Note: the PDK is modified. The flow below ran on IHP SG13G2 with a modified .lib file, in which the cells' delays, pin capacitances and power were randomly rescaled. The results are therefore not those of the original IHP SG13G2. The other PDK files (.lef, .gds, wire RC) are unchanged.

File: config.mk
export PLATFORM = ihp-sg13g2
export DESIGN_NAME = sd_card_sequencer
export DESIGN_NICKNAME = d
export VERILOG_FILES = /design/src/rtl/sd_cmd_pkg.sv /design/src/rtl/sd_card_sequencer_handshake.sv /design/src/rtl/sd_card_sequencer.sv
export SDC_FILE = /design/constraint.sdc
export NUM_CORES = 1
export LEC_CHECK = 0
export BUFFER_PORTS_ARGS = -buffer_cell sg13g2_buf_4
export CAP_MARGIN = 25
export CELL_PAD_IN_SITES_DETAIL_PLACEMENT = 0
export CELL_PAD_IN_SITES_GLOBAL_PLACEMENT = 1
export CORE_MARGIN = 25
export CORE_UTILIZATION = 46
export CTS_CLUSTER_DIAMETER = 120
export DETAILED_ROUTE_END_ITERATION = 8
export GPL_TIMING_DRIVEN = 0
export LIB_FILES = /design/modified/sg13g2_stdcell_typ_1p20V_25C.lib
export PLACE_DENSITY = 0.94
export SLEW_MARGIN = 20
export SYNTH_ARGS = -nofsm -noshare
export SYNTH_HDL_FRONTEND = slang
export SYNTH_SLANG_ARGS = --single-unit
File: constraint.sdc
create_clock -name clk400 -period 3.3 [get_ports clk400]
set_input_delay 0.165 -clock clk400 [delete_from_list [all_inputs] [get_ports clk400]]
set_output_delay 0.165 -clock clk400 [all_outputs]
set_load 0.01 [all_outputs]
File: src/rtl/sd_cmd_pkg.sv
// Shared constants and encodings for the SD SPI-mode command sequencer.
// Command indices, R1 bytes, error causes and FSM state encodings.
package sd_cmd_pkg;

    localparam logic [5:0] CMD0  = 6'd0;
    localparam logic [5:0] CMD16 = 6'd16;
    localparam logic [5:0] CMD17 = 6'd17;
    localparam logic [5:0] CMD41 = 6'd41;
    localparam logic [5:0] CMD55 = 6'd55;

    localparam logic [7:0] R1_IDLE  = 8'h01;
    localparam logic [7:0] R1_READY = 8'h00;

    localparam logic [2:0] ERR_NONE   = 3'd0;
    localparam logic [2:0] ERR_CMD0   = 3'd1;
    localparam logic [2:0] ERR_CMD55  = 3'd2;
    localparam logic [2:0] ERR_ACMD41 = 3'd3;
    localparam logic [2:0] ERR_CMD16  = 3'd4;

    localparam logic [31:0] BLOCK_LEN = 32'd512;

    typedef enum logic [2:0] {
        ST_POWERUP,
        ST_CMD0,
        ST_CMD55,
        ST_ACMD41,
        ST_CMD16,
        ST_IDLE,
        ST_CMD17,
        ST_FAIL
    } mainState_t;

    typedef enum logic [1:0] {
        PH_IDLE,
        PH_ISSUE,
        PH_WAIT_LOW,
        PH_WAIT_HIGH
    } phase_t;

endpackage

File: src/rtl/sd_card_sequencer_handshake.sv
// Issue / wait-low / wait-high handshake with the SD command executor.
// respValid marks the cycle in which the top decodes the R1 byte.
module sd_cmd_handshake
    import sd_cmd_pkg::*;
(
    input  logic clk400,
    input  logic reset,
    input  logic go,
    input  logic commandDone,
    output logic startCommand,
    output logic respValid
);

    phase_t phase;

    always_ff @(posedge clk400) begin
        if (reset) begin
            phase <= PH_IDLE;
        end else begin
            unique case (phase)
                PH_IDLE:      if (go && commandDone) phase <= PH_ISSUE;
                PH_ISSUE:     phase <= PH_WAIT_LOW;
                PH_WAIT_LOW:  if (!commandDone) phase <= PH_WAIT_HIGH;
                PH_WAIT_HIGH: if (commandDone) phase <= PH_IDLE;
                default:      phase <= PH_IDLE;
            endcase
        end
    end

    // The executor still shows done during ISSUE, so only a low-then-high counts.
    assign startCommand = (phase == PH_ISSUE);
    assign respValid    = (phase == PH_WAIT_HIGH) && commandDone;

endmodule

File: src/rtl/sd_card_sequencer.sv
// SPI-mode SD init sequence (CMD0, CMD55/ACMD41, CMD16) and CMD17 reads.
// Drives the executor's command/argument/startCommand interface.
module sd_card_sequencer
    import sd_cmd_pkg::*;
#(
    parameter int unsigned POWERUP_CYCLES = 80,
    parameter int unsigned ACMD41_RETRIES = 1000
) (
    input  logic        clk400,
    input  logic        reset,
    input  logic        readRequest,
    input  logic [22:0] blockAddress,
    output logic        ready,
    output logic        readDone,
    output logic        readError,
    output logic        initError,
    output logic [2:0]  errorCode,
    output logic        csN,
    output logic [5:0]  command,
    output logic [31:0] argument,
    output logic        startCommand,
    input  logic        commandDone,
    input  logic [7:0]  response
);

    localparam int PW = $clog2(POWERUP_CYCLES);
    localparam int RW = $clog2(ACMD41_RETRIES + 1);

    mainState_t    state;
    logic [PW-1:0] powerupCount;
    logic [RW-1:0] retryCount;
    logic          go;
    logic          respValid;

    assign go = (state == ST_CMD0) || (state == ST_CMD55) ||
                (state == ST_ACMD41) || (state == ST_CMD16) ||
                (state == ST_CMD17);

    sd_cmd_handshake handshake (
        .clk400       (clk400),
        .reset        (reset),
        .go           (go),
        .commandDone  (commandDone),
        .startCommand (startCommand),
        .respValid    (respValid)
    );

    always_ff @(posedge clk400) begin
        if (reset) begin
            state        <= ST_POWERUP;
            powerupCount <= '0;
            retryCount   <= '0;
            ready        <= 1'b0;
            readDone     <= 1'b0;
            readError    <= 1'b0;
            initError    <= 1'b0;
            errorCode    <= ERR_NONE;
            csN          <= 1'b1;
            command      <= CMD0;
            argument     <= '0;
        end else begin
            readDone  <= 1'b0;
            readError <= 1'b0;
            unique case (state)
                ST_POWERUP: begin
                    // Leave one cycle early: the handshake adds one before the start pulse.
                    if (32'(powerupCount) == POWERUP_CYCLES - 2) begin
                        state    <= ST_CMD0;
                        csN      <= 1'b0;
                        command  <= CMD0;
                        argument <= '0;
                    end else begin
                        powerupCount <= powerupCount + PW'(1);
                    end
                end
                ST_CMD0: if (respValid) begin
                    if (response == R1_IDLE) begin
                        state   <= ST_CMD55;
                        command <= CMD55;
                    end else begin
                        state     <= ST_FAIL;
                        initError <= 1'b1;
                        errorCode <= ERR_CMD0;
                    end
                end
                ST_CMD55: if (respValid) begin
                    if (response[7:1] == 7'd0) begin
                        state   <= ST_ACMD41;
                        command <= CMD41;
                    end else begin
                        state     <= ST_FAIL;
                        initError <= 1'b1;
                        errorCode <= ERR_CMD55;
                    end
                end
                ST_ACMD41: if (respValid) begin
                    if (response == R1_READY) begin
                        state    <= ST_CMD16;
                        command  <= CMD16;
                        argument <= BLOCK_LEN;
                    end else if (response == R1_IDLE &&
                                 32'(retryCount) + 32'd1 < ACMD41_RETRIES) begin
                        retryCount <= retryCount + RW'(1);
                        state      <= ST_CMD55;
                        command    <= CMD55;
                    end else begin
                        if (response == R1_IDLE)
                            retryCount <= retryCount + RW'(1);
                        state     <= ST_FAIL;
                        initError <= 1'b1;
                        errorCode <= ERR_ACMD41;
                    end
                end
                ST_CMD16: if (respValid) begin
                    if (response == R1_READY) begin
                        state <= ST_IDLE;
                        ready <= 1'b1;
                    end else begin
                        state     <= ST_FAIL;
                        initError <= 1'b1;
                        errorCode <= ERR_CMD16;
                    end
                end
                ST_IDLE: if (readRequest) begin
                    state    <= ST_CMD17;
                    ready    <= 1'b0;
                    command  <= CMD17;
                    argument <= {blockAddress, 9'b0};
                end
                ST_CMD17: if (respValid) begin
                    state     <= ST_IDLE;
                    ready     <= 1'b1;
                    readDone  <= (response == R1_READY);
                    readError <= (response != R1_READY);
                end
                ST_FAIL: ;
                default: state <= ST_FAIL;
            endcase
        end
    end

endmodule

File: ihp-sg13g2_excerpts/config.mk
# Excerpt of ihp-sg13g2/config.mk
# The design's config.mk overrides what is set with ?=.
export DONT_USE_CELLS += \
sg13g2_lgcp_1 \
sg13g2_sighold \
sg13g2_slgcp_1 \
sg13g2_dfrbp_2
export IO_PLACER_V ?= Metal2
export IO_PLACER_H ?= Metal3
export CORE_MARGIN ?= 17.5
export PLACE_DENSITY ?= 0.65
export MIN_ROUTING_LAYER    ?= Metal2
export MAX_ROUTING_LAYER    ?= Metal5
File: ihp-sg13g2_excerpts/tech.lef
# Excerpt of ihp-sg13g2/lef/sg13g2_tech.lef
LAYER Metal1
  TYPE ROUTING ;
  DIRECTION HORIZONTAL ;
  PITCH 0.42 ;
  WIDTH 0.16 ;
END Metal1
LAYER Metal2
  TYPE ROUTING ;
  DIRECTION VERTICAL ;
  PITCH 0.48 ;
  WIDTH 0.20 ;
END Metal2
LAYER Metal3
  TYPE ROUTING ;
  DIRECTION HORIZONTAL ;
  PITCH 0.42 ;
  WIDTH 0.20 ;
END Metal3
LAYER Metal4
  TYPE ROUTING ;
  DIRECTION VERTICAL ;
  PITCH 0.48 ;
  WIDTH 0.20 ;
END Metal4
LAYER Metal5
  TYPE ROUTING ;
  DIRECTION HORIZONTAL ;
  PITCH 0.42 ;
  WIDTH 0.20 ;
END Metal5
# Excerpt of ihp-sg13g2/lef/sg13g2_stdcell.lef
SITE CoreSite
  CLASS CORE ;
  SIZE 0.48 BY 3.78 ;
END CoreSite
File: ihp-sg13g2_excerpts/setRC.tcl
# Excerpt of ihp-sg13g2/setRC.tcl
# kohm/um and pF/um, for estimates until the routed wires are extracted.
set_layer_rc -layer Metal2 -resistance 2.53519E-03 -capacitance 1.69121E-04
set_layer_rc -layer Metal3 -resistance 1.54329E-03 -capacitance 1.82832E-04
set_layer_rc -layer Metal4 -resistance 6.31424E-04 -capacitance 1.66454E-04
set_layer_rc -layer Metal5 -resistance 6.84051E-04 -capacitance 8.57431E-05
set_wire_rc -signal -resistance 2.07259E-03 -capacitance 1.73072E-04
set_wire_rc -clock -resistance 2.48603E-03 -capacitance 1.44812E-04
File: ihp-sg13g2_excerpts/modified/cells.lib
/* modified .lib: these are not the original PDK's values */
/* An excerpt, not the whole library; the values are the modified ones that the flow read. Cells:
   for some kinds of gate, the type with the most total area after synthesis of the first run. Some
   cells of the worst setup path after synthesis of the first run are included. Some of that path's
   arcs have their delay table, with only the index points near the path's slews and loads. Of an
   arc's conditions, only those that set its delay on the path are kept. Further tables are
   examples, with their first few index points only. Everything else is left out. */
/* /design/modified/sg13g2_stdcell_typ_1p20V_25C.lib (modified) */
library (sg13g2_stdcell_typ_1p20V_25C) {
  delay_model : table_lookup;
  capacitive_load_unit (1,pf);
  leakage_power_unit : "1pW";
  time_unit : "1ns";
  voltage_unit : "1V";
  nom_voltage : 1.2;
  power_lut_template (POWER_7x7ds1) {
    variable_1 : input_transition_time;
    variable_2 : total_output_net_capacitance;
  }
  lu_table_template (TIMING_DELAY_7x7ds1) {
    variable_1 : input_net_transition;
    variable_2 : total_output_net_capacitance;
  }
  power_lut_template (passive_POWER_7x1ds1) {
    variable_1 : input_transition_time;
  }
  cell (sg13g2_a21oi_1) {
    area : 9.072;
    cell_leakage_power : 170.571;
    pin (Y) {
      direction : "output";
      function : "!((A1*A2)+B1)";
      max_capacitance : 0.3;
      timing () {
        related_pin : "A1";
        timing_sense : negative_unate;
        timing_type : combinational;
        cell_rise (TIMING_DELAY_7x7ds1) {
          index_1 ("0.0186, 0.0966, 0.174");
          index_2 ("0.001, 0.0234, 0.039");
          values ( \
            "0.0384664, 0.146536, 0.220364", \
            "0.0595712, 0.173153, 0.247328", \
            "0.071124, 0.195531, 0.270649" \
          );
        }
      }
    }
    pin (A1) {
      direction : "input";
      capacitance : 0.00277281;
    }
    pin (A2) {
      direction : "input";
      capacitance : 0.00280553;
    }
    pin (B1) {
      direction : "input";
      capacitance : 0.00264803;
    }
  }
  cell (sg13g2_and2_1) {
    area : 9.072;
    cell_leakage_power : 261.459;
    pin (X) {
      direction : "output";
      function : "(A*B)";
      max_capacitance : 0.3;
    }
    pin (A) {
      direction : "input";
      capacitance : 0.00274596;
    }
    pin (B) {
      direction : "input";
      capacitance : 0.00273901;
    }
  }
  cell (sg13g2_and3_1) {
    area : 12.7008;
    pin (X) {
      direction : "output";
      function : "(A*B*C)";
      max_capacitance : 0.3;
      timing () {
        related_pin : "B";
        timing_sense : positive_unate;
        timing_type : combinational;
        cell_rise (TIMING_DELAY_7x7ds1) {
          index_1 ("0.0186, 0.0966");
          index_2 ("0.001, 0.0234, 0.039");
          values ( \
            "0.1328, 0.233926, 0.293027", \
            "0.173907, 0.275998, 0.335149" \
          );
        }
      }
    }
    pin (A) {
      direction : "input";
      capacitance : 0.00273858;
    }
    pin (B) {
      direction : "input";
      capacitance : 0.00271556;
    }
    pin (C) {
      direction : "input";
      capacitance : 0.00272428;
    }
  }
  cell (sg13g2_buf_1) {
    area : 7.2576;
    cell_leakage_power : 260.348;
    pin (X) {
      direction : "output";
      function : "A";
      max_capacitance : 0.3;
    }
    pin (A) {
      direction : "input";
      capacitance : 0.00201442;
    }
  }
  cell (sg13g2_buf_2) {
    area : 9.072;
    pin (X) {
      direction : "output";
      function : "A";
      max_capacitance : 0.6;
      timing () {
        related_pin : "A";
        timing_sense : positive_unate;
        timing_type : combinational;
        cell_rise (TIMING_DELAY_7x7ds1) {
          index_1 ("0.0186, 0.0966, 0.174");
          index_2 ("0.001, 0.0468, 0.078");
          values ( \
            "0.0571897, 0.128726, 0.173366", \
            "0.0953786, 0.168017, 0.212609", \
            "0.120088, 0.194238, 0.238897" \
          );
        }
      }
    }
    pin (A) {
      direction : "input";
      capacitance : 0.00233114;
    }
  }
  cell (sg13g2_dfrbpq_1) {
    area : 48.9888;
    cell_leakage_power : 1138.45;
    pin (Q) {
      direction : "output";
      function : "IQ";
      max_capacitance : 0.3;
      timing () {
        related_pin : "CLK";
        timing_sense : non_unate;
        timing_type : rising_edge;
        cell_rise (TIMING_DELAY_7x7ds1) {
          index_1 ("0.0186, 0.0966, 0.174");
          index_2 ("0.001, 0.0234");
          values ( \
            "0.131302, 0.186107", \
            "0.162862, 0.21815", \
            "0.184424, 0.23961" \
          );
        }
      }
    }
    pin (CLK) {
      direction : "input";
      capacitance : 0.0026035;
      internal_power () {
        rise_power (passive_POWER_7x1ds1) {
          index_1 ("0.0186, 0.0966, 0.174");
          values ( \
            "0.013698, 0.013219, 0.0132518" \
          );
        }
      }
    }
    pin (D) {
      direction : "input";
      capacitance : 0.00133444;
    }
    pin (RESET_B) {
      direction : "input";
      capacitance : 0.00478146;
    }
    ff (IQ,IQN) {
      clear : "RESET_B'";
      clocked_on : "CLK";
      next_state : "D";
    }
  }
  cell (sg13g2_inv_1) {
    area : 5.4432;
    cell_leakage_power : 86.9444;
    pin (Y) {
      direction : "output";
      function : "!(A)";
      max_capacitance : 0.3;
      timing () {
        related_pin : "A";
        timing_sense : negative_unate;
        timing_type : combinational;
        cell_rise (TIMING_DELAY_7x7ds1) {
          index_1 ("0.0186, 0.0966");
          index_2 ("0.001, 0.0234, 0.039");
          values ( \
            "0.0273511, 0.112913, 0.170422", \
            "0.0529784, 0.169414, 0.229215" \
          );
        }
      }
    }
    pin (A) {
      direction : "input";
      capacitance : 0.00369901;
    }
  }
  cell (sg13g2_mux2_1) {
    area : 18.144;
    cell_leakage_power : 554.263;
    pin (X) {
      direction : "output";
      function : "(!S*A0)+(S*A1)";
      max_capacitance : 0.3;
      timing () {
        related_pin : "S";
        timing_sense : negative_unate;
        timing_type : combinational;
        when : "(A0 * !A1)";
        cell_fall (TIMING_DELAY_7x7ds1) {
          index_1 ("0.0186, 0.0966, 0.174");
          index_2 ("0.001, 0.0234");
          values ( \
            "0.160784, 0.237433", \
            "0.199511, 0.276077", \
            "0.224189, 0.300617" \
          );
        }
      }
      internal_power () {
        related_pin : "S";
        rise_power (POWER_7x7ds1) {
          index_1 ("0.0186, 0.0966");
          index_2 ("0.001, 0.0234, 0.039");
          values ( \
            "0.0132521, 0.0138078, 0.0138479", \
            "0.0131187, 0.0136462, 0.0137315" \
          );
        }
      }
    }
    pin (A0) {
      direction : "input";
      capacitance : 0.00247469;
    }
    pin (A1) {
      direction : "input";
      capacitance : 0.0025673;
    }
    pin (S) {
      direction : "input";
      capacitance : 0.00449478;
    }
  }
  cell (sg13g2_nand2_1) {
    area : 7.2576;
    cell_leakage_power : 194.177;
    pin (Y) {
      direction : "output";
      function : "!(A*B)";
      max_capacitance : 0.3;
    }
    pin (A) {
      direction : "input";
      capacitance : 0.00265506;
    }
    pin (B) {
      direction : "input";
      capacitance : 0.00273987;
    }
  }
  cell (sg13g2_nand3_1) {
    area : 9.072;
    pin (Y) {
      direction : "output";
      function : "!(A*B*C)";
      max_capacitance : 0.3;
      timing () {
        related_pin : "A";
        timing_sense : negative_unate;
        timing_type : combinational;
        cell_fall (TIMING_DELAY_7x7ds1) {
          index_1 ("0.0186, 0.0966");
          index_2 ("0.001, 0.0234");
          values ( \
            "0.038658, 0.158614", \
            "0.0610901, 0.191031" \
          );
        }
      }
    }
    pin (A) {
      direction : "input";
      capacitance : 0.00264939;
    }
    pin (B) {
      direction : "input";
      capacitance : 0.00276873;
    }
    pin (C) {
      direction : "input";
      capacitance : 0.00274084;
    }
  }
  cell (sg13g2_nor2b_1) {
    area : 9.072;
    cell_leakage_power : 166.73;
    pin (Y) {
      direction : "output";
      function : "!(A+!B_N)";
      max_capacitance : 0.3;
      internal_power () {
        related_pin : "B_N";
        rise_power (POWER_7x7ds1) {
          index_1 ("0.0186, 0.0966, 0.174");
          index_2 ("0.001, 0.0234");
          values ( \
            "0.00454047, 0.00471453", \
            "0.0044368, 0.00465958", \
            "0.00440209, 0.00460672" \
          );
        }
      }
    }
    pin (A) {
      direction : "input";
      capacitance : 0.00330353;
    }
    pin (B_N) {
      direction : "input";
      capacitance : 0.0025605;
    }
  }
  cell (sg13g2_nor3_2) {
    area : 16.3296;
    pin (Y) {
      direction : "output";
      function : "!(A+B+C)";
      max_capacitance : 0.6;
      timing () {
        related_pin : "C";
        timing_sense : negative_unate;
        timing_type : combinational;
        cell_rise (TIMING_DELAY_7x7ds1) {
          index_1 ("0.0966, 0.174, 0.3294");
          index_2 ("0.001, 0.0468");
          values ( \
            "0.0848234, 0.345064", \
            "0.102225, 0.382407", \
            "0.126133, 0.454826" \
          );
        }
      }
    }
    pin (A) {
      direction : "input";
      capacitance : 0.00650845;
    }
    pin (B) {
      direction : "input";
      capacitance : 0.00649953;
    }
    pin (C) {
      direction : "input";
      capacitance : 0.00629619;
    }
  }
  cell (sg13g2_o21ai_1) {
    area : 9.072;
    cell_leakage_power : 302.67;
    pin (Y) {
      direction : "output";
      function : "!((A1+A2)*B1)";
      max_capacitance : 0.3;
      timing () {
        related_pin : "A1";
        timing_sense : negative_unate;
        timing_type : combinational;
        cell_rise (TIMING_DELAY_7x7ds1) {
          index_1 ("0.0186, 0.0966");
          index_2 ("0.001, 0.0234");
          values ( \
            "0.0634994, 0.212446", \
            "0.0905809, 0.24323" \
          );
        }
      }
    }
    pin (A1) {
      direction : "input";
      capacitance : 0.00300068;
    }
    pin (A2) {
      direction : "input";
      capacitance : 0.00297313;
    }
    pin (B1) {
      direction : "input";
      capacitance : 0.00285657;
    }
  }
  cell (sg13g2_or2_1) {
    area : 9.072;
    pin (X) {
      direction : "output";
      function : "(A+B)";
      max_capacitance : 0.3;
      timing () {
        related_pin : "B";
        timing_sense : positive_unate;
        timing_type : combinational;
        cell_rise (TIMING_DELAY_7x7ds1) {
          index_1 ("0.0966, 0.174");
          index_2 ("0.001, 0.0234");
          values ( \
            "0.0734099, 0.129784", \
            "0.091624, 0.148714" \
          );
        }
      }
    }
    pin (A) {
      direction : "input";
      capacitance : 0.00318469;
    }
    pin (B) {
      direction : "input";
      capacitance : 0.00296328;
    }
  }
  cell (sg13g2_or3_1) {
    area : 12.7008;
    cell_leakage_power : 185.323;
    pin (X) {
      direction : "output";
      function : "(A+B+C)";
      max_capacitance : 0.3;
    }
    pin (A) {
      direction : "input";
      capacitance : 0.00334656;
    }
    pin (B) {
      direction : "input";
      capacitance : 0.00326064;
    }
    pin (C) {
      direction : "input";
      capacitance : 0.00309997;
    }
  }
  cell (sg13g2_tiehi) {
    area : 7.2576;
    cell_leakage_power : 70.8406;
    pin (L_HI) {
      direction : "output";
      function : "1";
    }
  }
  cell (sg13g2_xnor2_1) {
    area : 14.5152;
    cell_leakage_power : 329.156;
    pin (Y) {
      direction : "output";
      function : "!(A^B)";
      max_capacitance : 0.3;
      timing () {
        related_pin : "A";
        timing_sense : non_unate;
        timing_type : combinational;
        cell_rise (TIMING_DELAY_7x7ds1) {
          index_1 ("0.0186, 0.0966");
          index_2 ("0.001, 0.0234, 0.039");
          values ( \
            "0.0587478, 0.201328, 0.298455", \
            "0.0884928, 0.23607, 0.333589" \
          );
        }
      }
    }
    pin (A) {
      direction : "input";
      capacitance : 0.00708346;
    }
    pin (B) {
      direction : "input";
      capacitance : 0.00641127;
    }
  }
}
(results with the modified .lib)
Word level (Yosys, flattened, before mapping)
Cells that the tools add are included.

word-level totals
  register bits = 68
  bits of input ports = 35
  word-level logic and storage cells = 138

operators by class
  add/sub/neg operators = 3
  magnitude comparators = 1
  equal/unequal tests = 31
  multiplexer cells = 59
  bitwise operators = 4
  reductions and logical operators = 28

operators by type and width
  cell                                                  count
  2-to-1 mux 32 bit                                     4
  case mux 32 bit (3 select lines)                      1
  2-to-1 mux 3 bit                                      20
  2-to-1 mux 6 bit                                      9
  case mux 6 bit (5 select lines)                       1
  case mux 3 bit (7 select lines)                       1
  2-to-1 mux 10 bit                                     2
  != test 2 x 1 -> 1 bit, second input constant         10
  != test 2 bit, second input constant                  9
  2-to-1 mux 1 bit                                      13
  case mux 3 bit (4 select lines)                       1
  adder 10 x 1 -> 11 bit, second input constant         1
  < comparator 11 x 10 -> 1 bit, second input constant  1
  adder 10 x 1 -> 10 bit, second input constant         1
  AND reduction 10 bit                                  1
  AND reduction 5 bit                                   2
  equality test 3 bit, second input constant            3
  AND reduction 9 bit                                   1
  equality test 8 x 1 -> 1 bit, second input constant   1
  logical NOT 8 bit                                     1
  2-to-1 mux 2 bit                                      4
  case mux 2 bit (4 select lines)                       1
  AND reduction 8 bit                                   1
  nonzero test 8 bit                                    1
  24 further kinds                                      36

Logic depth before layout (Yosys ltp)
Gate-level depths: netlist of the first run.

  depth in word-level cells = 8
  mapped depth = 8

Modules after synthesis
From an unflattened synthesis of the first run, not the netlist that was laid out.

second synthesis, totals
  cell total of the unflattened synthesis = 334
  area, all modules = 5385.0 µm²

by module, submodules not included
  module             times used  cells an instance  area each (µm²)
  sd_card_sequencer  1           324                5203.6
  sd_cmd_handshake   1           10                 181.4

Least setup slack after synthesis of the first run
No wires, ideal clock.

  path type = reg-to-reg
  start = reg handshake.phase[1]
  end = reg argument[10]
  library setup time = 0.104 ns
  arrival = 1.134 ns
  slack = 2.062 ns
  cell stages (with the launch flop) = 9
  path through = dfrbpq_1 -> and3_1 -> buf_2 -> nand3_1 -> nor3_2 -> or2_1 -> buf_8 -> buf_16 -> mux2_1

between the ends
  cells in the longest elaborated chain, start to end = 4

ends and longest elaborated chain
  item                              RTL line                           source
  start, declared                   sd_card_sequencer_handshake.sv:14  phase_t phase;
  start signal, assigned            sd_card_sequencer_handshake.sv:18  phase <= PH_IDLE;
  start signal, assigned            sd_card_sequencer_handshake.sv:21  PH_IDLE: if (go && commandDone) phase <= PH_ISSUE;
  start signal, assigned            sd_card_sequencer_handshake.sv:22  PH_ISSUE: phase <= PH_WAIT_LOW;
  equality test 2 bit               sd_card_sequencer_handshake.sv:32  assign respValid = (phase == PH_WAIT_HIGH) && commandDone;
  logical AND 1 bit                 sd_card_sequencer_handshake.sv:32
  != test 2 x 1 -> 1 bit (no line)  -
  AND reduction 5 bit (no line)     -
  end signal, assigned              sd_card_sequencer.sv:128           argument <= {blockAddress, 9'b0};
  end, declared                     sd_card_sequencer.sv:20            output logic [31:0] argument,

No other way between the ends.
A chain may end at the register's enable or synchronous reset.

Final worst setup path of the first run
  start = in commandDone
  end = reg argument[11]

between the ends
  cells in the longest elaborated chain, start to end = 3

ends and longest elaborated chain
  item                              RTL line                           source
  start, declared                   sd_card_sequencer.sv:22            input logic commandDone,
  logical AND 1 bit                 sd_card_sequencer_handshake.sv:32
  != test 2 x 1 -> 1 bit (no line)  -
  AND reduction 5 bit (no line)     -

No other way between the ends.

Cells and area after synthesis of the first run, for the excerpt's cell types
cells by type
  cell              count  total area (µm²)
  dfrbpq_1          58     2841.4
  mux2_1            28     508.0
  nor2b_1           37     335.7
  and2_1            26     235.9
  buf_1             18     130.6
  nand2_1           18     130.6
  o21ai_1           14     127.0
  a21oi_1           12     108.9
  xnor2_1           7      101.6
  nand3_1           11     99.8
  inv_1             12     65.3
  and3_1            4      50.8
  nor3_2            3      49.0
  buf_2             5      45.4
  or3_1             3      38.1
  or2_1             3      27.2
  tiehi             1      7.3
  other types (20)  84     1023.2
  total             344    5925.7

Worst setup path after synthesis of the first run, arc by arc
No wires, ideal clock.

launch
  path type = reg-to-reg
  launch clock arrival = 0.0000 ns

arc by arc
  cell      arc     edge in and out  input transition (ns)  load capacitance (pF)  cell delay (ns)  output arrival (ns)
  dfrbpq_1  CLK->Q  rise->rise       0.0000                 0.0153                 0.1587           0.1587
  and3_1    B->X    rise->rise       0.0605                 0.0024                 0.1611           0.3198
  buf_2     A->X    rise->rise       0.0407                 0.0256                 0.1066           0.4264
  nand3_1   A->Y    rise->fall       0.0647                 0.0192                 0.1544           0.5808
  nor3_2    C->Y    fall->rise       0.1687                 0.0062                 0.1330           0.7138
  or2_1     B->X    rise->rise       0.1191                 0.0078                 0.0958           0.8096
  buf_8     A->X    rise->rise       0.0379                 0.0444                 0.0840           0.8935
  buf_16    A->X    rise->rise       0.0369                 0.0454                 0.0751           0.9686
  mux2_1    S->X    rise->fall       0.0265                 0.0013                 0.1659           1.1345

end of the path
  arrival = 1.1345 ns
  required time = 3.1962 ns
  slack = 2.0618 ns

(results with the modified .lib)
==> results of run 1 <==
## layout make-up
type | instances | area, um2 | area share (%)
tie | 67 | 486.3 | 6.078
multi-input combinational | 244 | 2685 | 33.57
clock buffer | 23 | 446.3 | 5.579
timing repair buffer | 87 | 1156 | 14.45
buffer | 28 | 319.3 | 3.992
sequential | 58 | 2841 | 35.52
inverter | 12 | 65.32 | 0.8165
## where the power goes
| group | total, uW | internal [uW] | switching [uW] |
|---|---|---|---|
| logic | 54.9 | 25.2 | 29.5 |
| clock network | 559 | 362 | 197 |
| registers | 1180 | 1180 | 1.95 |
## cells in the mapped netlist (5+ instances only)
cell type	instances	area share [%]
nand2_1	18	2.2
nor2b_1	37	5.7
buf_2	5	0.77
a221oi_1	7	1.7
buf_1	18	2.2
nand3_1	11	1.7
a21oi_1	12	1.8
xnor2_1	7	1.7
inv_1	12	1.1
nor3_1	8	1.2
and2_1	26	4.0
nor2_1	23	2.8
dfrbpq_1	58	48
nand4_1	6	1.1
xor2_1	6	1.5
nand2b_1	5	0.77
o21ai_1	14	2.1
mux2_1	28	8.6
## cells by family (layout without fill, tap and decap cells)
family / after synthesis / after routing / share of synthesized area [%]
buffers and inverters: 40 / 150 / 6.491
xor gates and xnor gates: 13 / 13 / 3.184
and+or+nand+nor: 160 / 160 / 25.48
muxes: 31 / 31 / 9.584
AOI/OAI and AO/OA: 40 / 40 / 7.071
other: 2 / 67 / 0.2450
DFF: 58 / 58 / 47.95
## through the flow
stage               power, uW  std cells
global placement         1245        480
CTS                      1809        519
global route             1853        519
finish                   1798        519
detailed placement       1247        495
floorplan                1218        409
## sequential cells by signal, indices dropped and copies added, names as in the netlist
signal           flops
state                3
powerupCount         7
initError            1
command              5
argument            23
readError            1
handshake.phase      2
ready                1
readDone             1
retryCount          10
errorCode            3
csN                  1
## worst paths after layout
| kind | slack (ns) | startpoint | end |
|---|---|---|---|
| worst max register to register | 1.48 | handshake.phase[1]$_SDFFE_PP0P_ | argument[11]$_SDFFE_PP0P_ |
| worst min register to register | 0.25 | command[3]$_SDFFE_PP0P_ | command[3]$_SDFFE_PP0P_ |
| worst max-delay path | 1.39 | commandDone | argument[11]$_SDFFE_PP0P_ |
| worst min-delay path | 0.13 | blockAddress[11] | argument[20]$_SDFFE_PP0P_ |
## per-layer routing
| metal | global-route usage (%) | part of all wire [%] |
|---|---|---|
| Metal5 | 0 | 0 |
| Metal4 | 0 | 3.0 |
| Metal3 | 9.405 | 40 |
| Metal2 | 17.46 | 57 |
## cells in the final DEF (no fill, tap or decap), types with 2 or more instances in the layout
cell type	n
a221oi_1	7
nor3_1	8
buf_4	74
nor2_1	23
a22oi_1	4
mux2_1	28
mux2_2	3
a21oi_1	12
tiehi	58
buf_8	17
buf_1	33
nor4_2	2
inv_1	12
nand2_1	18
buf_2	11
and3_1	4
buf_16	2
nor3_2	3
nor2b_1	37
xor2_1	6
nand2b_1	5
a21o_1	3
xnor2_1	7
nand4_1	6
nand3b_1	3
and2_1	26
or2_1	3
or3_1	3
o21ai_1	14
tielo	9
and4_1	3
dfrbpq_1	58
nor4_1	2
nand3_1	11
## critical path: cells and delay by family
kind | cells | cell delay (ns)
buf+inv | 7 | 1.06
simple gates | 4 | 0.65
mux | 1 | 0.25
## timing repair
action                                 CTS  global route
setup buffers                            0             0
endpoints found under the hold margin    1             0
hold buffers                             1             0
==> metrics.md, run 1 <==
| Metric | Value |
|---|---|
| Antenna Diode Count | 0 |
| Remaining routing DRC violations | 0 |
| Layout Nets | 550 |
| Antenna violations before repair | 0 |
| Number of storage elements in the synthesis netlist | 58 |
| Number of sinks handled by clock tree synthesis | 58 |
| Number of well taps | 0 |
| Amount of wire on Metal4 after detailed routing | 372 um |
| Worst hold slack | 0.1318 ns |
| Largest net degree at the start of global routing | 17 |
| Fraction of layout instances using a drive strength above 1 | 21.97% |
| Placement Rows | 29 |
| Max Cap Violations | 0 |
| Setup repair after global routing missed its margin | false |
| Initial DRT Pass Iterations | 4 |
| Normalized max-slew margin | 79.21% |
| Place WS | 1.406 ns |
| Vias in the first global route | 2855 |
| Chip Width | 163.5 um |
| Post-Route Setup TNS | 0 ns |
| Worst-path clk slew | 0.03 ns |
| Worst Setup Start Kind | input pin |
| Critical path type | in -> reg |
| Die area | 26730 um2 |
| Number of setup violations in the final report | 0 |
| Count of final max-slew check failures | 0 |
| Sequential share of the synthesized area | 47.95% |
| DR WL/cell | 23.76 um |
| Total placed instance area | 7537 um2 |
| Global placer's final weighted congestion | 0.5104 |
| Total standard cell area after synthesis | 5926 um2 |
| Total number of H-tree levels | 4 |
| Critical path arrival | 2.14 ns |
| Most repeated library cell on the critical path | buf_1 |
| Power density over the cells | 224.7 nW/um2 |
| Avg Synthesized Cell Area | 17.23 um2 |
| Final wirelength | 12.33 mm |
| Number of nets still failing antenna checks after routing | 0 |
| Metal3 layer wire length in the routed design | 4.930 mm |
| Final worst setup slack | 1.385 ns |
| Clock latency at the later pin of the worst-skew pair | 0.32 ns |
| Standby leakage power | 0.4942 uW |
| Final Critical Period | 1.915 ns |
| Layout filler cell count | 641 |
| Kind of end point of the critical path | flip-flop |
| CTS buffer count | 17 |
| Bufs on Longest Clock Path | 2 |
| Wire length of the first global-routing pass | 18.84 mm |
| CTS tree | done |
| Most common flop cell mapped by yosys | dfrbpq_1 |
| Post-DR vias/cell | 5.320 |
| Measured slew at the worst slew-check pin | 0.5214 ns |
| Number of unique standard cell types used by synthesis | 37 |
| CP peak stage delay | 0.35 ns |
| Overflow left after global routing | 0 |
| Run status | finished with violations |
| Placed wire-length estimate after detailed placement | 9.852 mm |
| Largest fanout of any net on the critical path | 8 |
| Total count of hold-check failures in the final report | 0 |
| Count of warnings emitted by yosys | 1 |
| Cell breakdown of the critical path | dlygate4sd3_1 > buf_4 > and3_1 > buf_2 > buf_1 > nand3_1 > nor3_2 > or2_1 > buf_8 > buf_16 > buf_1 > mux2_1 |
| Final instance area | 8000 um2 |
| I/O pin total | 82 |
| Routed via count | 2761 |
| Number of max-fanout violations in the final report | 1 |
| Worst-case vdd ir drop | 2082 uV |
| Starting density of the core | 47.92% |
| Clock root buffer master | buf_4 |
| Area growth, synth to finish | 35.00% |
| Placeable core region | 12370 um2 |
| Hold Crit Class | in -> reg |
| Vert. Die Dim | 163.5 um |
| Failing checks | fanout limit |
| Depth of the most critical reg-to-reg path | 10 |
| Initial detailed-routing violation count | 167 |
| Worst hold path cell count | 3 |
| Buffers on Ports | 71 |
| Worst-path cell with the longest stage delay | dlygate4sd3_1 |
| PostCTS Resize Cnt | 0 |
| Gate count after technology mapping | 344 |
| Final period util | 58.02% |
| Setup Skew | 0.003394 ns |
| Global router's overall resource usage | 6.483% |
| Final core utilization | 64.70% |
| Achievable clock frequency | 522.3 MHz |
| Endpoint required time on the critical path | 3.52 ns |
| Metal2 Routed Length | 7.026 mm |
(Power assumes the default switching activity.)
==> run 2, diff against run 1 <==
--- a/config.mk
+++ b/config.mk
@@ -10,12 +10,12 @@
 export CELL_PAD_IN_SITES_DETAIL_PLACEMENT = 0
 export CELL_PAD_IN_SITES_GLOBAL_PLACEMENT = 1
 export CORE_MARGIN = 25
-export CORE_UTILIZATION = 46
+export CORE_UTILIZATION = 39
 export CTS_CLUSTER_DIAMETER = 120
 export DETAILED_ROUTE_END_ITERATION = 8
 export GPL_TIMING_DRIVEN = 0
 export LIB_FILES = /design/modified/sg13g2_stdcell_typ_1p20V_25C.lib
-export PLACE_DENSITY = 0.94
+export PLACE_DENSITY = 0.85
 export SLEW_MARGIN = 20
 export SYNTH_ARGS = -nofsm -noshare
 export SYNTH_HDL_FRONTEND = slang
==> constraint.sdc (replaced) <==
create_clock -name clk400 -period 1.55 [get_ports clk400]
set_input_delay 0.0775 -clock clk400 [delete_from_list [all_inputs] [get_ports clk400]]
set_output_delay 0.0775 -clock clk400 [all_outputs]
set_load 0.01 [all_outputs]
(results with the modified .lib)
==> run 2 against run 1 <==
  * The run still ends with fanout limit unresolved
  * Via count grew 2.7%
  * Critical path depth unchanged
  * Sequential power is 110% higher
  * Global-route usage is 0.49 points lower
  * Wire length is 5.6% higher
  * Critical endpoint is now argument[22]$_SDFFE_PP0P_
==> metrics.md, run 2 (same netlist as run 1, synthesis figures left out) <==
| Metric | Value |
|---|---|
| Run status | finished with violations (unchanged) |
| Failing checks | fanout limit (unchanged) |
| Worst hold path cell count | 3 (unchanged) |
| Top reg by flops | argument (unchanged) |
| Vert. Die Dim | 173.3 um (was 163.5 um) |
| Global placer's final weighted congestion | 0.4959 (was 0.5104) |
| Buffers on Ports | 71 (unchanged) |
| Antenna violations before repair | 0 (unchanged) |
| I/O pin total | 82 (unchanged) |
| Clock latency at the later pin of the worst-skew pair | 0.32 ns (about the same) |
| Wire length of the first global-routing pass | 20.23 mm (was 18.84 mm) |
| Largest fanout of any net on the critical path | 8 (unchanged) |
| Cell breakdown of the critical path | dlygate4sd3_1 > buf_4 > and3_1 > buf_2 > buf_8 > nand3_1 > nor3_2 > or2_1 > buf_8 > buf_16 > buf_4 > mux2_1 (was dlygate4sd3_1 > buf_4 > and3_1 > buf_2 > buf_1 > nand3_1 > nor3_2 > or2_1 > buf_8 > buf_16 > buf_1 > mux2_1) |
| Starting density of the core | 40.02% (was 47.92%) |
| Reg-to-reg endpoint | command[0]$_SDFFE_PP0P_ (was argument[11]$_SDFFE_PP0P_) |
| Top library cells by usage in the layout, fill and taps aside | buf_4, tiehi, dfrbpq_1 (was buf_4, dfrbpq_1, tiehi) |
| Die area | 30020 um2 (was 26730 um2) |
| Worst-path cell with the longest stage delay | dlygate4sd3_1 (unchanged) |
| Most frequent standard cell in the layout excluding fill and tap cells | buf_4 (unchanged) |
| Overflow left after global routing | 0 (unchanged) |
| Setup repair after global routing missed its margin | true (was false) |
| Count of final max-slew check failures | 0 (unchanged) |
| Remaining routing DRC violations | 0 (unchanged) |
| Total count of hold-check failures in the final report | 0 (unchanged) |
| Worst-path clk slew | 0.03 ns (about the same) |
| Start point of the worst hold path | reset (was blockAddress[11]) |
| Final Critical Period | 1.496 ns |
| CP peak stage delay | 0.35 ns (about the same) |
| Normalized max-slew margin | 82.37% (was 79.21%) |
| CTS buffer count | 17 (unchanged) |
| DR WL/cell | 24.53 um (was 23.76 um) |
| Routed via count | 2835 (was 2761) |
| Placement Rows | 32 (was 29) |
| Initial DRT Pass Iterations | 4 (unchanged) |
| Standby leakage power | 0.6753 uW (was 0.4942 uW) |
| Fraction of layout instances using a drive strength above 1 | 24.11% (was 21.97%) |
| Clock root buffer master | buf_4 (unchanged) |
| Layout Nets | 562 (was 550) |
| Area of the multi-input gates | 2707 um2 (was 2685 um2) |
| Register area | 2845 um2 (was 2841 um2) |
| Max reg flops | 23 (unchanged) |
| Critical path type | in -> reg (unchanged) |
| Final worst setup slack | 0.05384 ns (was 1.385 ns) |
| Worst Setup Start Kind | input pin (unchanged) |
| Placed wire-length estimate after detailed placement | 10.22 mm (was 9.852 mm) |
| Vias in the first global route | 2920 (was 2855) |
| CTS tree | done (unchanged) |
| Initial detailed-routing violation count | 122 (was 167) |
| Regs by FF count | argument x23, retryCount x10, powerupCount x7 (unchanged) |
| Kind of end point of the critical path | flip-flop (unchanged) |
| Number of nets still failing antenna checks after routing | 0 (unchanged) |
| Critical path arrival | 1.72 ns (was 2.14 ns) |
| Measured slew at the worst slew-check pin | 0.4420 ns (was 0.5214 ns) |
| Placeable core region | 14810 um2 (was 12370 um2) |
| Worst flop-to-flop path startpoint | state[1]$_SDFFE_PP0P_ (was handshake.phase[1]$_SDFFE_PP0P_) |
| Number of sinks handled by clock tree synthesis | 58 (unchanged) |
| Launching instance or port of the critical path | commandDone (unchanged) |
| Hold-critical path endpoint | errorCode[0]$_SDFFE_PP0P_ (was argument[20]$_SDFFE_PP0P_) |
| Number of max-fanout violations in the final report | 1 (unchanged) |
| Final period util | 96.53% |
| Hold Crit Class | in -> reg (unchanged) |
| Depth of the most critical reg-to-reg path | 7 (was 10) |
| Setup Skew | 0.003540 ns (was 0.003394 ns) |
| Total number of H-tree levels | 4 (unchanged) |
| Bufs on Longest Clock Path | 2 (unchanged) |
| Largest net degree at the start of global routing | 17 (unchanged) |
| Chip Width | 173.3 um (was 163.5 um) |
| Achievable clock frequency | 668.4 MHz |
| Endpoint required time on the critical path | 1.77 ns (was 3.52 ns) |
| Number of setup violations in the final report | 0 (unchanged) |
| Global router's overall resource usage | 5.994% (was 6.483%) |
| Place WS | -0.3156 ns (was 1.406 ns) |
| Max Cap Violations | 0 (unchanged) |
| Power density over the cells | 469.9 nW/um2 (was 224.7 nW/um2) |
| Post-layout power | 3834 uW (was 1798 uW) |
| Layout filler cell count | 831 (was 641) |
| Final wirelength | 13.02 mm (was 12.33 mm) |
| Area growth, synth to finish | 37.69% (was 35.00%) |
| Reg2reg setup slack | 0.08 ns (was 1.48 ns) |
| Number of well taps | 0 (unchanged) |
| Worst-case vdd ir drop | 8342 uV (was 2082 uV) |
| Antenna Diode Count | 0 (unchanged) |
| Post-DR vias/cell | 5.339 (was 5.320) |
## run 2: area by class of cell
| class | count | share of cell area [%] |
|---|---|---|
| Buffer | 28 | 3.914 |
| Sequential cell | 58 | 34.87 |
| Tie cell | 67 | 5.960 |
| Clock buffer | 23 | 5.470 |
| Multi-Input combinational cell | 244 | 33.18 |
| Timing Repair Buffer | 99 | 15.81 |
| Inverter | 12 | 0.8005 |
## run 2: report_power, final
part           switching [uW]  internal (uW)
clock                     423            771
sequential               4.10           2520
combinational            65.2           53.8
total                     493           3340
## run 2: critical path: cells and delay by family
| kind | cells | cell delay (ns) |
|---|---|---|
| and+or+nand+nor | 4 | 0.54 |
| muxes | 1 | 0.19 |
| buffers and inverters | 7 | 0.89 |
## run 2: what timing repair did
action                     in CTS  in global routing
hold endpoints to repair        1                  0
pin swaps                       2                  3
hold buffers                    1                  0
resized for setup               8                 11
setup buffers                  10                  3
setup endpoints to repair      23                 26
## run 2: through the flow
step | std cells | cell area [um2] | util, % | hold WS (ns) | setup TNS (ns)
after CTS | 529 | 8099 | 54.71 | 0.01680 | 0
after global placement | 480 | 7428 | 50.17 | 0.2427 | 0
final | 531 | 8159 | 55.11 | 0.02260 | 0
after global routing | 531 | 8159 | 55.11 | 0.01523 | -0.001528
after detailed placement | 495 | 7537 | 50.91 | 0.2441 | -5.121
after floorplan | 409 | 6398 | - | 0.1659 | 0
## run 2: worst max path at each step
stage	endpoint	cells past startpoint
finish	argument[22]$_SDFFE_PP0P_	12
global route	command[0]$_SDFFE_PP0P_	7
CTS	argument[22]$_SDFFE_PP0P_	9
detailed placement	argument[20]$_SDFFE_PP0P_	10
global placement	argument[13]$_SDFFE_PP0P_	8
floorplan	argument[9]$_SDFFE_PP0P_	8
## run 2: per-layer routing
| layer | up-vias | wire length, um | GRT usage (%) |
|---|---|---|---|
| Metal1 | 1521 | - | - |
| Metal3 | 58 | 5173 | 8.390 |
| Metal2 | 1256 | 7481 | 16.33 |
| Metal4 | 0 | 368 | 0.1752 |
| Metal5 | - | 0 | 0 |
==> run 3, diff against run 2 <==
--- a/config.mk
+++ b/config.mk
@@ -5,7 +5,7 @@
 export SDC_FILE = /design/constraint.sdc
 export NUM_CORES = 1
 export LEC_CHECK = 0
-export BUFFER_PORTS_ARGS = -buffer_cell sg13g2_buf_4
+export BUFFER_PORTS_ARGS = -buffer_cell sg13g2_buf_1
 export CAP_MARGIN = 25
 export CELL_PAD_IN_SITES_DETAIL_PLACEMENT = 0
 export CELL_PAD_IN_SITES_GLOBAL_PLACEMENT = 1
(results with the modified .lib)
==> run 3 against run 2 <==
  * The run still ends with fanout limit unresolved
  * Register-to-register slack better by 0.03 ns
  * Fmax up 4.1%
  * Global-route usage shrank 0.11 points
  * Clock power is essentially flat
  * Wire length shrank 3.4%
  * Total power decreased by 0.79%
  * Sequential power about the same
  * Sequential share of layout area up 2.6 points
  * Clock skew increased by 0.0018 ns
  * Core utilization fell by 3.8 points
==> metrics.md, run 3 (same netlist as run 1, synthesis figures left out) <==
| Metric | Value |
|---|---|
| Total placed cells including tap cells | 495 (unchanged) |
| Total number of H-tree levels | 4 (unchanged) |
| I/O pin total | 82 (unchanged) |
| Top reg by flops | argument (unchanged) |
| Routed via count | 2832 (was 2835) |
| Sequential cell fraction of total power | 66.2% (was 65.7%) |
| Layout Nets | 555 (was 562) |
| Achievable clock frequency | 696.1 MHz (was 668.4 MHz) |
| Worst hold path cell count | 3 (unchanged) |
| Worst hold slack | 0.02235 ns (was 0.02260 ns) |
| Internal power | 3317 uW (was 3341 uW) |
| Measured slew at the worst slew-check pin | 0.4496 ns (was 0.4420 ns) |
| Antenna Diode Count | 0 (unchanged) |
| Starting density of the core | 40.02% (unchanged) |
| Area of the multi-input gates | 2707 um2 (unchanged) |
| Kind of end point of the critical path | flip-flop (unchanged) |
| Initial detailed-routing violation count | 125 (was 122) |
| Buffers on Ports | 71 (unchanged) |
| Depth of the most critical reg-to-reg path | 10 (was 7) |
| CTS tree | done (unchanged) |
| Final period util | 92.68% (was 96.53%) |
| Register area | 2843 um2 (was 2845 um2) |
| Regs by FF count | argument x23, retryCount x10, powerupCount x7 (unchanged) |
| Normalized max-slew margin | 82.07% (was 82.37%) |
| Critical path arrival | 1.66 ns (was 1.72 ns) |
| Worst-case vdd ir drop | 7842 uV (was 8342 uV) |
| Portion of total power attributed to combinational logic | 2.5% (was 3.1%) |
| Start point of the worst hold path | reset (unchanged) |
| Layout filler cell count | 892 (was 831) |
| Placeable core region | 14810 um2 (unchanged) |
| Worst flop-to-flop path startpoint | handshake.phase[1]$_SDFFE_PP0P_ (was state[1]$_SDFFE_PP0P_) |
| Total count of hold-check failures in the final report | 0 (unchanged) |
| Run status | finished with violations (unchanged) |
| Max reg flops | 23 (unchanged) |
| Worst Setup Start Kind | flip-flop (was input pin) |
| Standby leakage power | 0.6707 uW (was 0.6753 uW) |
| Largest fanout of any net on the critical path | 8 (unchanged) |
| Remaining routing DRC violations | 0 (unchanged) |
| Final wirelength | 12.58 mm (was 13.02 mm) |
| Most frequent standard cell in the layout excluding fill and tap cells | buf_1 (was buf_4) |
| Reg2reg setup slack | 0.11 ns (was 0.08 ns) |
| Global placer's final weighted congestion | 0.5027 (was 0.4959) |
| Largest net degree at the start of global routing | 17 (unchanged) |
| Setup Skew | 0.005355 ns (was 0.003540 ns) |
| Endpoint required time on the critical path | 1.77 ns (about the same) |
| Area growth, synth to finish | 28.11% (was 37.69%) |
| Number of sinks handled by clock tree synthesis | 58 (unchanged) |
| Portion of total power attributed to the clock network | 31.3% (was 31.2%) |
| Switching power summed over all nets | 486.2 uW (was 492.5 uW) |
| Hold-critical path endpoint | errorCode[0]$_SDFFE_PP0P_ (unchanged) |
| Number of max-fanout violations in the final report | 1 (unchanged) |
| Placement Rows | 32 (unchanged) |
| Number of nets still failing antenna checks after routing | 0 (unchanged) |
| Die area | 30020 um2 (unchanged) |
| Fraction of layout instances using a drive strength above 1 | 10.69% (was 24.11%) |
| Clock root buffer master | buf_4 (unchanged) |
| Top library cells by usage in the layout, fill and taps aside | buf_1, tiehi, dfrbpq_1 (was buf_4, tiehi, dfrbpq_1) |
| Final Instance Count excl. Fillers | 524 (was 531) |
| Overflow left after global routing | 0 (unchanged) |
| Initial DRT Pass Iterations | 4 (unchanged) |
| Wire length of the first global-routing pass | 20.12 mm (was 20.23 mm) |
| DR WL/cell | 24.00 um (was 24.53 um) |
| Bufs on Longest Clock Path | 2 (unchanged) |
| Post-DR vias/cell | 5.405 (was 5.339) |
| Failing checks | fanout limit (unchanged) |
| Number of well taps | 0 (unchanged) |
| Count of final max-slew check failures | 0 (unchanged) |
| Clock latency at the later pin of the worst-skew pair | 0.32 ns (about the same) |
| Power density over the cells | 501.0 nW/um2 (was 469.9 nW/um2) |
| Number of setup violations in the final report | 0 (unchanged) |
| Global router's overall resource usage | 5.882% (was 5.994%) |
| CTS buffer count | 17 (unchanged) |
| Critical path type | reg -> reg (was in -> reg) |
| Hold Crit Class | in -> reg (unchanged) |
| Post-layout power | 3804 uW (was 3834 uW) |
| Max Cap Violations | 0 (unchanged) |
| Antenna violations before repair | 0 (unchanged) |
| Reg-to-reg endpoint | argument[17]$_SDFFE_PP0P_ (was command[0]$_SDFFE_PP0P_) |
| Worst-path clk slew | 0.03 ns (about the same) |
| Switch share | 12.78% (was 12.85%) |
| Setup repair after global routing missed its margin | true (unchanged) |
| Vert. Die Dim | 173.3 um (unchanged) |
| Placed wire-length estimate after detailed placement | 10.03 mm (was 10.22 mm) |
| Vias in the first global route | 2982 (was 2920) |
| Final Critical Period | 1.437 ns (was 1.496 ns) |
| Chip Width | 173.3 um (unchanged) |
[run 3: cell types whose count changed in the layout (fill, tap and decap cells not counted)]
cell,delta
buf_4,-71
buf_1,+64
dfrbpq_1,+1
dfrbpq_2,-1
[run 3: area by class of cell]
| class | instances | area share, % |
|---|---|---|
| Tie cell | 67 | 6.405 |
| Sequential cell | 58 | 37.45 |
| Multi-Input combinational cell | 244 | 35.66 |
| Inverter | 12 | 0.8604 |
| Clock buffer | 23 | 5.880 |
| Timing Repair Buffer | 92 | 9.536 |
| Buffer | 28 | 4.206 |
[run 3: timing repair]
| action | in CTS | in global routing |
|---|---|---|
| setup buffers | 2 | 3 |
| endpoints found under the setup margin | 22 | 23 |
| resized for setup | 9 | 8 |
| hold buffers | 1 | 0 |
| hold endpoints to repair | 1 | 0 |
| pin swaps | 2 | 4 |
[run 3: routing by layer]
layer	wire length [um]	GRT usage, %	part of all wire [%]	vias to the layer above
Metal1	-	-	-	1509
Metal3	4913	8.220	39	65
Metal5	14	0	0.11	-
Metal4	399	0.07298	3.2	2
Metal2	7250	16.14	58	1256
[run 3: stage by stage]
step	setup slack, ns	setup TNS [ns]	area (um2)	util, %
after floorplan	0.3118	0	6398	-
after global placement	0.1198	0	6913	46.69
after detailed placement	-0.2984	-4.800	7022	47.43
after CTS	0.005208	0	7528	50.85
after global routing	-0.01029	-0.02122	7591	51.27
final	0.1134	0	7591	51.27
[run 3: worst max-delay path by stage]
stage	cells past startpoint	endpoint	startpoint
after floorplan	8	argument[9]$_SDFFE_PP0P_	handshake.phase[1]$_SDFFE_PP0P_
after global placement	8	argument[13]$_SDFFE_PP0P_	response[6]
after global routing	7	command[0]$_SDFFE_PP0P_	state[1]$_SDFFE_PP0P_
final	10	argument[17]$_SDFFE_PP0P_	handshake.phase[1]$_SDFFE_PP0P_
after CTS	10	argument[12]$_SDFFE_PP0P_	handshake.phase[1]$_SDFFE_PP0P_
after detailed placement	10	argument[25]$_SDFFE_PP0P_	handshake.phase[1]$_SDFFE_PP0P_
[run 3: critical path, stage by stage (launching register included)]
cell and delay [ns]:
dfrbpq_2 0.17, and3_1 0.16, buf_2 0.09, buf_8 0.08
nand3_1 0.12, nor3_2 0.13, or2_1 0.11, buf_8 0.09
buf_16 0.07, buf_4 0.11, mux2_1 0.20
[run 3: power by group through the flow]
stage	registers [uW]	logic [uW]	clock network, uW
after floorplan	2540	50.5	0
after global placement	2540	83.5	0
after detailed placement	2540	88.6	0
after CTS	2520	90.4	1230
after global routing	2520	108	1280
final	2520	93.3	1190
